[config.mk]
export PLATFORM = ihp-sg13g2
export DESIGN_NAME = qam_demod
export DESIGN_NICKNAME = d
export VERILOG_FILES = /design/src/rtl/qam_demod.sv
export SDC_FILE = /design/constraint.sdc
export NUM_CORES = 1
export LEC_CHECK = 0
export ABC_AREA = 1
export BUFFER_PORTS_ARGS = -buffer_cell sg13g2_buf_2
export CAP_MARGIN = 20
export CORE_UTILIZATION = 55
export CTS_BUF_LIST = sg13g2_buf_4
export DETAILED_ROUTE_END_ITERATION = 16
export PLACE_DENSITY_LB_ADDON = 0.3
export SLEW_MARGIN = 20
export SYNTH_ARGS = -nofsm -noshare
export SYNTH_HDL_FRONTEND = slang
export SYNTH_SLANG_ARGS = --single-unit
[constraint.sdc]
create_clock -name clk -period 4.21 [get_ports clk]
set_input_delay 0.421 -clock clk [delete_from_list [all_inputs] [get_ports clk]]
set_output_delay 0.421 -clock clk [all_outputs]
set_load 0.005 [all_outputs]
[src/rtl/qam_demod.sv]
// 4-point QAM demodulator: correlates rx samples against the local sin/cos
// reference over each 128-sample symbol, decides the symbol and tracks frame/gap state.
module qam_demod #(
    parameter int DATA_W     = 9,
    parameter int PHASE_W    = 7,
    parameter int ACC_W      = 25,
    parameter int ENERGY_TH  = 2048,
    parameter int FRAME_SYMS = 32
) (
    input  logic                     clk,
    input  logic                     reset,
    input  logic signed [DATA_W-1:0] rx_in,
    input  logic signed [DATA_W-1:0] GetSin,
    input  logic signed [DATA_W-1:0] GetCos,
    output logic [1:0]               conv_out,
    output logic                     conv_valid,
    output logic [5:0]               sym_idx,
    output logic                     frame_start,
    output logic                     in_gap,
    output logic                     frame_err
);

    typedef enum logic [1:0] {SYNC, DATA, GAP} state_t;

    localparam logic [5:0] LAST_IDX = 6'(FRAME_SYMS - 1);

    logic [PHASE_W-1:0]         r_phase;
    logic signed [ACC_W-1:0]    r_i_acc;
    logic signed [ACC_W-1:0]    r_q_acc;
    logic [ACC_W-1:0]           r_e_acc;
    state_t                     r_state;
    logic [5:0]                 r_cnt;
    logic [1:0]                 r_conv_out;
    logic                       r_conv_valid;
    logic [5:0]                 r_sym_idx;
    logic                       r_frame_start;
    logic                       r_frame_err;

    logic signed [2*DATA_W-1:0] w_i_prod;
    logic signed [2*DATA_W-1:0] w_q_prod;
    logic signed [DATA_W:0]     w_rx_ext;
    logic [DATA_W:0]            w_rx_abs;
    logic                       w_first;
    logic                       w_last;
    logic signed [ACC_W-1:0]    w_i_sum;
    logic signed [ACC_W-1:0]    w_q_sum;
    logic [ACC_W-1:0]           w_e_sum;
    logic                       w_silent;
    logic [1:0]                 w_sym;
    state_t                     w_state_nxt;
    logic [5:0]                 w_cnt_nxt;
    logic                       w_emit;
    logic                       w_start;
    logic                       w_err;
    logic [5:0]                 w_idx;

    assign w_i_prod = rx_in * GetCos;
    assign w_q_prod = rx_in * GetSin;
    // One extra bit so that |-256| = 256 is representable.
    assign w_rx_ext = {rx_in[DATA_W-1], rx_in};
    assign w_rx_abs = w_rx_ext[DATA_W] ? unsigned'(-w_rx_ext) : unsigned'(w_rx_ext);

    assign w_first = (r_phase == '0);
    assign w_last  = &r_phase;

    // Phase 0 restarts from its own sample, so symbols run back to back with no idle cycle.
    assign w_i_sum = (w_first ? '0 : r_i_acc) + ACC_W'(w_i_prod);
    assign w_q_sum = (w_first ? '0 : r_q_acc) + ACC_W'(w_q_prod);
    assign w_e_sum = (w_first ? '0 : r_e_acc) + ACC_W'(w_rx_abs);

    assign w_silent = (w_e_sum < ACC_W'(ENERGY_TH));
    assign w_sym    = {(w_i_sum < 0), (w_q_sum > 0)};

    always_ff @(posedge clk or negedge reset) begin
        // NOTE: sequential state uses non-blocking assignments so every register samples pre-edge values.
        if (!reset) begin
            r_phase <= '0;
            r_i_acc <= '0;
            r_q_acc <= '0;
            r_e_acc <= '0;
        end else begin
            r_phase <= r_phase + 1'b1;
            r_i_acc <= w_i_sum;
            r_q_acc <= w_q_sum;
            r_e_acc <= w_e_sum;
        end
    end

    always_comb begin
        // NOTE: every output of this block gets a default first, so no path can infer a latch.
        w_state_nxt = r_state;
        w_cnt_nxt   = r_cnt;
        w_emit      = 1'b0;
        w_start     = 1'b0;
        w_err       = 1'b0;
        w_idx       = r_cnt;
        if (w_last) begin
            case (r_state)
                SYNC, GAP: begin
                    if (!w_silent) begin
                        w_emit      = 1'b1;
                        w_start     = 1'b1;
                        w_idx       = '0;
                        w_cnt_nxt   = 6'd1;
                        w_state_nxt = DATA;
                    end
                end
                DATA: begin
                    if (w_silent) begin
                        w_err       = 1'b1;
                        w_cnt_nxt   = '0;
                        w_state_nxt = SYNC;
                    end else begin
                        w_emit    = 1'b1;
                        w_idx     = r_cnt;
                        w_cnt_nxt = r_cnt + 1'b1;
                        if (r_cnt == LAST_IDX) begin
                            w_state_nxt = GAP;
                        end
                    end
                end
                default: w_state_nxt = SYNC;
            endcase
        end
    end

    always_ff @(posedge clk or negedge reset) begin
        if (!reset) begin
            r_state       <= SYNC;
            r_cnt         <= '0;
            r_conv_out    <= '0;
            r_conv_valid  <= 1'b0;
            r_sym_idx     <= '0;
            r_frame_start <= 1'b0;
            r_frame_err   <= 1'b0;
        end else begin
            r_state       <= w_state_nxt;
            r_cnt         <= w_cnt_nxt;
            r_conv_valid  <= w_emit;
            r_frame_start <= w_start;
            r_frame_err   <= w_err;
            if (w_emit) begin
                r_conv_out <= w_sym;
                r_sym_idx  <= w_idx;
            end
        end
    end

    assign conv_out    = r_conv_out;
    assign conv_valid  = r_conv_valid;
    assign sym_idx     = r_sym_idx;
    assign frame_start = r_frame_start;
    assign frame_err   = r_frame_err;
    assign in_gap      = (r_state == GAP);

endmodule
# Yosys cells after proc, flatten, opt, wreduce, memory -nomap -nowiden
# Index checks and enable logic that the tools add are counted.
# totals
wordCells	57
regBits	101
out_inout_bits	12
inputBits	29
# classes
muxes	22
magnitude_cmp	3
mul	2
n_reduce_logical	8
add_sub_neg	6
n_eq_ne	5
# op_table
operator	count
25-bit two-way mux	3
25-bit adder	2
9-bit by 9-bit multiplier with 18-bit output	2
6-bit two-way mux	5
25-bit by 10-bit adder with 25-bit output	1
25-bit by 1-bit > comparator with 1-bit output (second input constant)	1
25-bit by 1-bit less-than comparator with 1-bit output (second input constant)	1
25-bit by 12-bit less-than comparator with 1-bit output (second input constant)	1
9-bit AND reduction	2
6-bit one-hot mux with 2 select lines	1
10-bit two-way mux	1
9-bit negation with 10-bit output	1
1-bit two-way mux	8
7-bit by 1-bit adder with 7-bit output (second input constant)	1
7-bit logical NOT	1
7-bit AND reduction	1
6-bit by 1-bit adder with 6-bit output (second input constant)	1
6-bit by 5-bit equality test with 1-bit output (second input constant)	1
2-bit two-way mux	3
2-bit one-hot mux with 2 select lines	1
3-bit != test (second input constant)	1
3-bit OR reduction	1
2-bit by 1-bit equality test with 1-bit output (second input constant)	1
2-bit equality test (second input constant)	1
4 further kinds	4

# Depth between registers and ports, before layout
# Gate-level depths: netlist of run 1.
# logic_depth
ltp_word	7
ltp_mapped	51

# Least setup slack after synthesis of run 1
# OpenSTA, ideal clock, no wires.
# synth_path
kind	input-to-reg
from	input rx_in[0]
to	register r_state[1]
setup_slack_ns	0.477
n_path_buf	4
arrival_time_ns	3.611
path_stages	43
setup_ns	0.122
path_cell_list	buf_8 -> buf_8 -> buf_8 -> nand2_1 -> a22oi_1 -> xnor2_1 -> nand2_2 -> nand2_2 -> nand2_1 -> nand2_1 -> nand2_2 -> nand2_2 -> nand2_2 -> o21ai_1 -> a21oi_1 -> nand2_1 -> and2_1 -> nand2_1 -> [7 not listed] -> nand2b_1 -> nor2_2 -> nand2b_2 -> nor2b_1 -> nand2_2 -> nor2_1 -> inv_1 -> nor2_2 -> xnor2_1 -> inv_1 -> nor4_1 -> nor2b_2 -> nor3_2 -> buf_8 -> o21ai_1 -> nand2b_2 -> o21ai_1 -> o21ai_1
# synth_between
elab_chain_len	6
word_cells_on_any_way	9
cone_classes	add/sub: 2; order compare: 1; eq/ne: 2; mux: 3; reduce/logical: 1
# synth_lines
element	line_no	rtl
start, declared	12	input logic signed [DATA_W-1:0] rx_in,
9-bit negation with 10-bit output	61	assign w_rx_abs = w_rx_ext[DATA_W] ? unsigned'(-w_rx_ext) : unsigned'(w_rx_ext);
10-bit two-way mux (*)	61	
25-bit by 10-bit adder with 25-bit output (*)	69	assign w_e_sum = (w_first ? '0 : r_e_acc) + ACC_W'(w_rx_abs);
named net w_e_sum[22]	47	logic [ACC_W-1:0] w_e_sum;
25-bit by 12-bit less-than comparator with 1-bit output (*)	71	assign w_silent = (w_e_sum < ACC_W'(ENERGY_TH));
3-bit != test (no source line), or another cell as far along	n/a	
9-bit AND reduction (no source line) / 2-bit one-hot mux with 2 select lines (equally long branches)	n/a	
end signal, assigned	137	r_state <= w_state_nxt;
end, declared	31	state_t r_state;
# Mark *: on every way through the listed nets, which the timed path passes. The rest lies on a longest branch.
# A chain may end at the register's enable or synchronous reset.

# Worst setup path after layout of run 1
# layout_path
from	register r_phase[1]
to	register r_e_acc[1]
# layout_between
elab_chain_len	3
# layout_lines
element	line_no	rtl
start, declared	27	logic [PHASE_W-1:0] r_phase;
start signal, assigned	82	r_phase <= r_phase + 1'b1;
7-bit logical NOT	63	assign w_first = (r_phase == '0);
25-bit two-way mux	69	
25-bit by 10-bit adder with 25-bit output	69	
named net w_e_sum[1]	47	
end signal, assigned	85	r_e_acc <= w_e_sum;
end, declared	30	logic [ACC_W-1:0] r_e_acc;
# The timed path passes the listed nets, and every way through them passes these cells.

==> metrics.csv, run 1 <==
stage,metric,value,unit
synth,Yosys Warn Count,1,
synth,Cells after Synth,2026,
global_routing,Total Routing Usage GR,8.45,%
routing,routed length per instance,18.3,µm
global_routing,initial antenna violation count,0,
worst_setup_path,Worst Path Arrival,4260,ps
place,buffers added on ports,40,
routing,routed wl Metal4,1250,µm
floorplan,Core Region,0.0436,mm²
clocking,worst-skew pair later-pin latency,300,ps
clocking,H-tree depth,4,
outcome,failing checks,fanout limit,
synth,Yosys reg bits,101,
floorplan,I/O pin count,41,
worst_setup_path,Worst setup SP type,flip-flop,
synth,Post-synth top cells,"nand2_1 (385), xnor2_1 (252), inv_1 (209)",
min_path,HP Class,reg -> reg,
cells_and_area,share of layout cells above drive strength 1,11.9,%
place,DP Wirelength,32700,µm
timing,worst clock skew,7.74,ps
global_routing,grt total ovfl,0,
worst_setup_path,Top Family by Delay on Critical Path,buffers and inverters,
synth,"Distinct cells, synth",36,
global_routing,number of global-route vias before repair,11900,
clocking,"CTS clk-pin slew, worst paths",50,ps
routing,Metal2 Wirelength,20800,µm
worst_setup_path,worst path bufs/invs,43,
synth,Main synth FF type,dfrbpq_1,
worst_setup_path,cell repeated most along the worst path,buf_1,
place,routability congestion estimate,0.482,
synth,"Avg Cell Area, Syn",12.0,µm²
synth,Synth area leaders,"dfrbpq_1 (20%), xnor2_1 (15%), nand2_1 (11%)",
timing,# setup viols final,0,
routing,drc violations,0,
floorplan,Die Width,245,µm
timing,"Slew Viols, Final",0,
flow_run,max-cap violations,0,
global_routing,first-pass GRT wire length,64500,µm
cells_and_area,Layout Utilization,57.1,%
timing,max_slew headroom,87.8,%
synth,most numerous cell in the Yosys netlist,nand2_1,
routing,starting DRC count in detailed routing,531,
floorplan,die span in y,245,µm
synth,"Seq/Total Area, Yosys",20.3,%
floorplan,starting density of the core,55.8,%
routing,Antenna Nets Post-Route,0,
timing,Hold Slack,296,ps
timing,Period minus WS final,4100,ps
timing,setup total negative slack,0,ps
clocking,Root Driver,buf_4,
timing,crit share post-route,97.3,%
clocking,worst-case clock buffer depth,2,
routing,Pre-Repair DR Iteration Count,5,
routing,DR vias/cell,5.49,
timing,Slew @ Worst Pin,307,ps
routing,vias post-DR,12000,
synth,cell taking the most area after synthesis,dfrbpq_1,
worst_setup_path,CP max-delay cell,dfrbpq_2,
clocking,Clock Sinks,101,
worst_setup_path,CP Max Fanout,3,
routing,drt total wl,39900,µm
global_routing,largest net degree at the start of global routing,17,
timing,Max Freq,244,MHz
outcome,run status,finished with violations,
clocking,CTS Buf Count,17,
synth,top-area cell type share of the netlist area,20.3,%
timing,max-fanout violation count,1,
cells_and_area,area growth from synthesis to layout,2.43,%
floorplan,die footprint,0.0602,mm²
floorplan,# rows,55,
worst_setup_path,CP endpoint kind,flip-flop,
routing,wire length on Metal3,17800,µm
clocking,CTS tree,done,
synth,synthesized area,0.0243,mm²
cells_and_area,diode count,0,
worst_setup_path,Worst Path Required,4380,ps
synth,syn nets,2055,
timing,Fin. Hold Viols,0,
cells_and_area,layout net count,2202,
floorplan,Tapcells,0,
timing,RSZ-0062 raised after global routing,yes,
worst_setup_path,WS Path Type,reg -> reg,
worst_setup_path,slowest cell delay on critical path,200,ps
==> metal layers <==
layer / global-route usage (%) / vias to the layer above / share of wire (%)
Metal5: 0 / - / 0.11
Metal4: 0.0360 / 2 / 3.1
Metal3: 14.3 / 209 / 45
Metal2: 19.9 / 5182 / 52
Metal1: - / 6587 / -
==> path summary, 6_finish.rpt <==
path                                  from    endpoint  slack [ps]  depth (start not counted)
worst max-delay path            r_phase[1]  r_e_acc[1]         110                         49
worst min-delay path            r_phase[2]  r_phase[2]         300                          1
worst max register to register  r_phase[1]  r_e_acc[1]         110                         49
worst min register to register  r_phase[2]  r_phase[2]         300                          1
max in group asynchronous            reset  r_e_acc[4]        2800                          5
min in group asynchronous            reset  r_phase[5]         350                          1
==> state kept, by name, summed over array words and instances (netlist names) <==
name and flops:
r_q_acc 25, conv_valid 1, r_state 2, r_e_acc 25
frame_err 1, r_cnt 6, conv_out 2, frame_start 1
r_phase 7, sym_idx 6, r_i_acc 25
==> layout by cell type (no fill, tap or decap) <==
cell / count
dfrbpq_1: 99
nor2b_2: 11
nor3_2: 4
buf_4: 25
nand3_1: 88
buf_1: 139
buf_2: 53
nor2_1: 158
nor2_2: 21
inv_8: 3
buf_8: 6
a21o_1: 37
nand4_1: 7
nor4_2: 1
nor3_1: 23
nand3b_1: 15
inv_4: 8
nor2b_1: 81
dfrbpq_2: 2
inv_2: 8
buf_16: 2
xnor2_1: 252
or2_1: 12
nand2b_2: 4
nand2_1: 377
o21ai_1: 66
and3_1: 1
a21oi_1: 80
nor4_1: 5
and2_1: 40
a21oi_2: 11
a22oi_1: 10
nand2b_1: 68
inv_1: 219
nand2_2: 100
xor2_1: 145
or4_1: 1
==> layout make-up <==
type | count | area, µm²
clock buffer | 17 | 247
clock inverter | 11 | 59.9
fill | 2555 | 18700
inverter | 227 | 1330
sequential | 101 | 4950
multi-input combinational | 1618 | 16500
timing repair buffer | 208 | 1840
==> cells by family after synthesis <==
family | synth area share (%)
buffers and inverters | 12.4
XOR/XNOR | 23.7
AO/OA/AOI/OAI | 8.32
flip-flops | 20.3
AND/OR/NAND/NOR | 35.3
==> through the flow <==
step	area [µm²]	setup slack [ps]	cells
global route	24900	-232	2182
finish	24900	113	2182
floorplan	24300	477	2026
global placement	23700	-1.65	2073
CTS	24000	44.6	2101
detailed placement	23700	-120	2073
==> what timing repair did <==
| item | CTS | global route |
|---|---|---|
| hold buffers | 0 | 0 |
| setup endpoints to repair | 0 | 25 |
| gates resized for setup | 0 | 71 |
| setup buffers | 0 | 82 |
Power of run 1 is not shown: default switching activity piles up to over one toggle a cycle in this logic, so the estimate is an artifact.
==> run 2: changes to the inputs <==
clock period = 5.2 ns   (was 4.21 ns; I/O delays follow)
==> run 2 against run 1 <==
Compared with the run above:
- the flow still finishes with violations (fanout limit)
- non-clock buffer count fell by 96
- first-iteration DRC count fell by 29%
- worst hold slack got worse by 28 ps
- worst setup slack improved by 550 ps
- critical path depth fell by 10
- cell count fell by 4.4%
- sequential share of layout area rose by 0.88 points
- clock skew rose by 0.64 ps
- die area did not move
- register-to-register slack improved by 650 ps
- highest routed layer is now Metal4
==> metrics.csv, run 2 (synthesized netlist as in run 1, its figures left out) <==
stage,metric,value,unit,change
timing,crit share post-route,87.2,%,
outcome,failing checks,fanout limit,,
global_routing,number of global-route vias before repair,11800,,-0.68%
outcome,run status,finished with violations,,
timing,max_slew headroom,82.7,%,-5.1 points
timing,Fin. Hold Viols,0,,unchanged
clocking,worst-case clock buffer depth,2,,unchanged
worst_setup_path,Worst setup SP type,input port,,
floorplan,Tapcells,0,,unchanged
routing,Pre-Repair DR Iteration Count,4,,-1
clocking,"Setup Fix Bufs, Post-CTS",0,,unchanged
place,DP Wirelength,32700,µm,about the same
clocking,hold_buf cts,0,,unchanged
floorplan,die footprint,0.0602,mm²,unchanged
global_routing,grt total ovfl,0,,unchanged
flow_run,max-cap violations,0,,unchanged
global_routing,first-pass GRT wire length,64800,µm,+0.54%
cells_and_area,"commonest non-fill, non-tap cell in the layout",nand2_1,,
worst_setup_path,Worst Path Arrival,4720,ps,+460 ps
floorplan,die span in y,245,µm,unchanged
global_routing,initial antenna violation count,0,,unchanged
floorplan,# rows,55,,unchanged
routing,DR vias/cell,5.52,,+0.61%
min_path,Hold Path Stages,1,,unchanged
clocking,Root Driver,buf_4,,
place,routability congestion estimate,0.478,,-0.77%
timing,max-fanout violation count,1,,unchanged
routing,Antenna Nets Post-Route,0,,unchanged
cells_and_area,area growth from synthesis to layout,-1.97,%,
clocking,CTS Buf Count,17,,unchanged
global_routing,largest net degree at the start of global routing,17,,unchanged
clocking,Clock Sinks,101,,unchanged
clocking,CTS tree,done,,
cells_and_area,share of layout cells above drive strength 1,9.83,%,-2.0 points
min_path,HP Class,reg -> reg,,
timing,Slew @ Worst Pin,433,ps,+127 ps
worst_setup_path,CP max-delay cell,o21ai_1,,
cells_and_area,most frequent cells in the layout,"nand2_1 (385), xnor2_1 (252), inv_1 (220)",,
routing,vias post-DR,11500,,-3.8%
cells_and_area,top flop regs,"r_e_acc x25, r_i_acc x25, r_q_acc x25",,
routing,routed length per instance,18.3,µm,about the same
timing,Max Freq,221,MHz,
routing,drc violations,0,,unchanged
worst_setup_path,cell repeated most along the worst path,nand2_2,,
routing,drt total wl,38100,µm,-4.5%
global_routing,Total Routing Usage GR,8.48,%,+0.035 points
worst_setup_path,CP Max Fanout,8,,+5
timing,setup total negative slack,0,ps,unchanged
clocking,"CTS clk-pin slew, worst paths",50,ps,about the same
floorplan,Core Region,0.0436,mm²,unchanged
timing,"Slew Viols, Final",0,,unchanged
worst_setup_path,reg2reg path depth,40,,-18%
timing,# setup viols final,0,,unchanged
floorplan,starting density of the core,55.8,%,unchanged
timing,worst clock skew,8.38,ps,+0.639 ps
cells_and_area,layout net count,2106,,-4.4%
floorplan,Die Width,245,µm,unchanged
cells_and_area,diode count,0,,unchanged
routing,starting DRC count in detailed routing,376,,-29%
clocking,H-tree depth,4,,unchanged
timing,RSZ-0062 raised after global routing,no,,
clocking,Resized Gates After CTS,0,,unchanged
timing,Period minus WS final,4530,ps,
worst_setup_path,Worst Path Required,5380,ps,+1000 ps
place,buffers added on ports,40,,unchanged
worst_setup_path,slowest cell delay on critical path,260,ps,+60 ps
clocking,worst-skew pair later-pin latency,300,ps,about the same
worst_setup_path,CP endpoint kind,flip-flop,,
floorplan,I/O pin count,41,,unchanged
worst_setup_path,WS Path Type,in -> reg,,
[run 2: changes by cell type in the layout (fill, tap and decap cells not counted), sizes merged]
cell / previous run / this run
buf: 225 / 129
[run 2: final timing paths]
check                              endpoint        from  slack, ps
worst max-delay path            conv_out[1]    rx_in[2]        670
max in group asynchronous        r_i_acc[0]       reset       3980
min in group asynchronous          r_cnt[2]       reset        440
worst max register to register   sym_idx[2]  r_phase[0]        760
worst min-delay path             r_phase[0]  r_phase[0]        270
worst min register to register   r_phase[0]  r_phase[0]        270
[run 2: worst max-delay path, delay by kind of cell]
family | cells | cell delay, ps
and+or+nand+nor | 23 | 1840
AOI/OAI and AO/OA | 3 | 540
xor gates and xnor gates | 7 | 1130
buffers and inverters | 6 | 710
[run 2: per-stage QoR]
| step | instances | hold slack (ps) | area [µm²] | worst slack, ps | utilization [%] |
|---|---|---|---|---|---|
| after floorplan | 2026 | 236 | 24300 | 1370 | - |
| after global placement | 2058 | 253 | 23500 | 544 | 54.0 |
| after detailed placement | 2058 | 258 | 23500 | 372 | 54.0 |
| after CTS | 2086 | 271 | 23800 | 693 | 54.7 |
| after global routing | 2086 | 293 | 23800 | 160 | 54.7 |
| final | 2086 | 267 | 23800 | 666 | 54.7 |
[run 2: routing by layer]
metal | share of wire, % | vias to the layer above | global-route usage, % | wire length [µm]
Metal2 | 51 | 4995 | 19.2 | 19300
Metal1 | - | 6396 | - | -
Metal5 | 0 | - | 0 | 0
Metal4 | 1.7 | 0 | 0.0576 | 632
Metal3 | 48 | 132 | 15.0 | 18200
[run 2: final cells by class]
cell class | count | area [µm²]
clock buffers | 17 | 247
clock inverters | 11 | 59.9
fillers | 2627 | 19800
inverters | 227 | 1330
multi-input cells | 1618 | 16400
flip-flops and latches | 101 | 4950
repair buffers | 112 | 893
Power of run 2 is left out for the same reason.
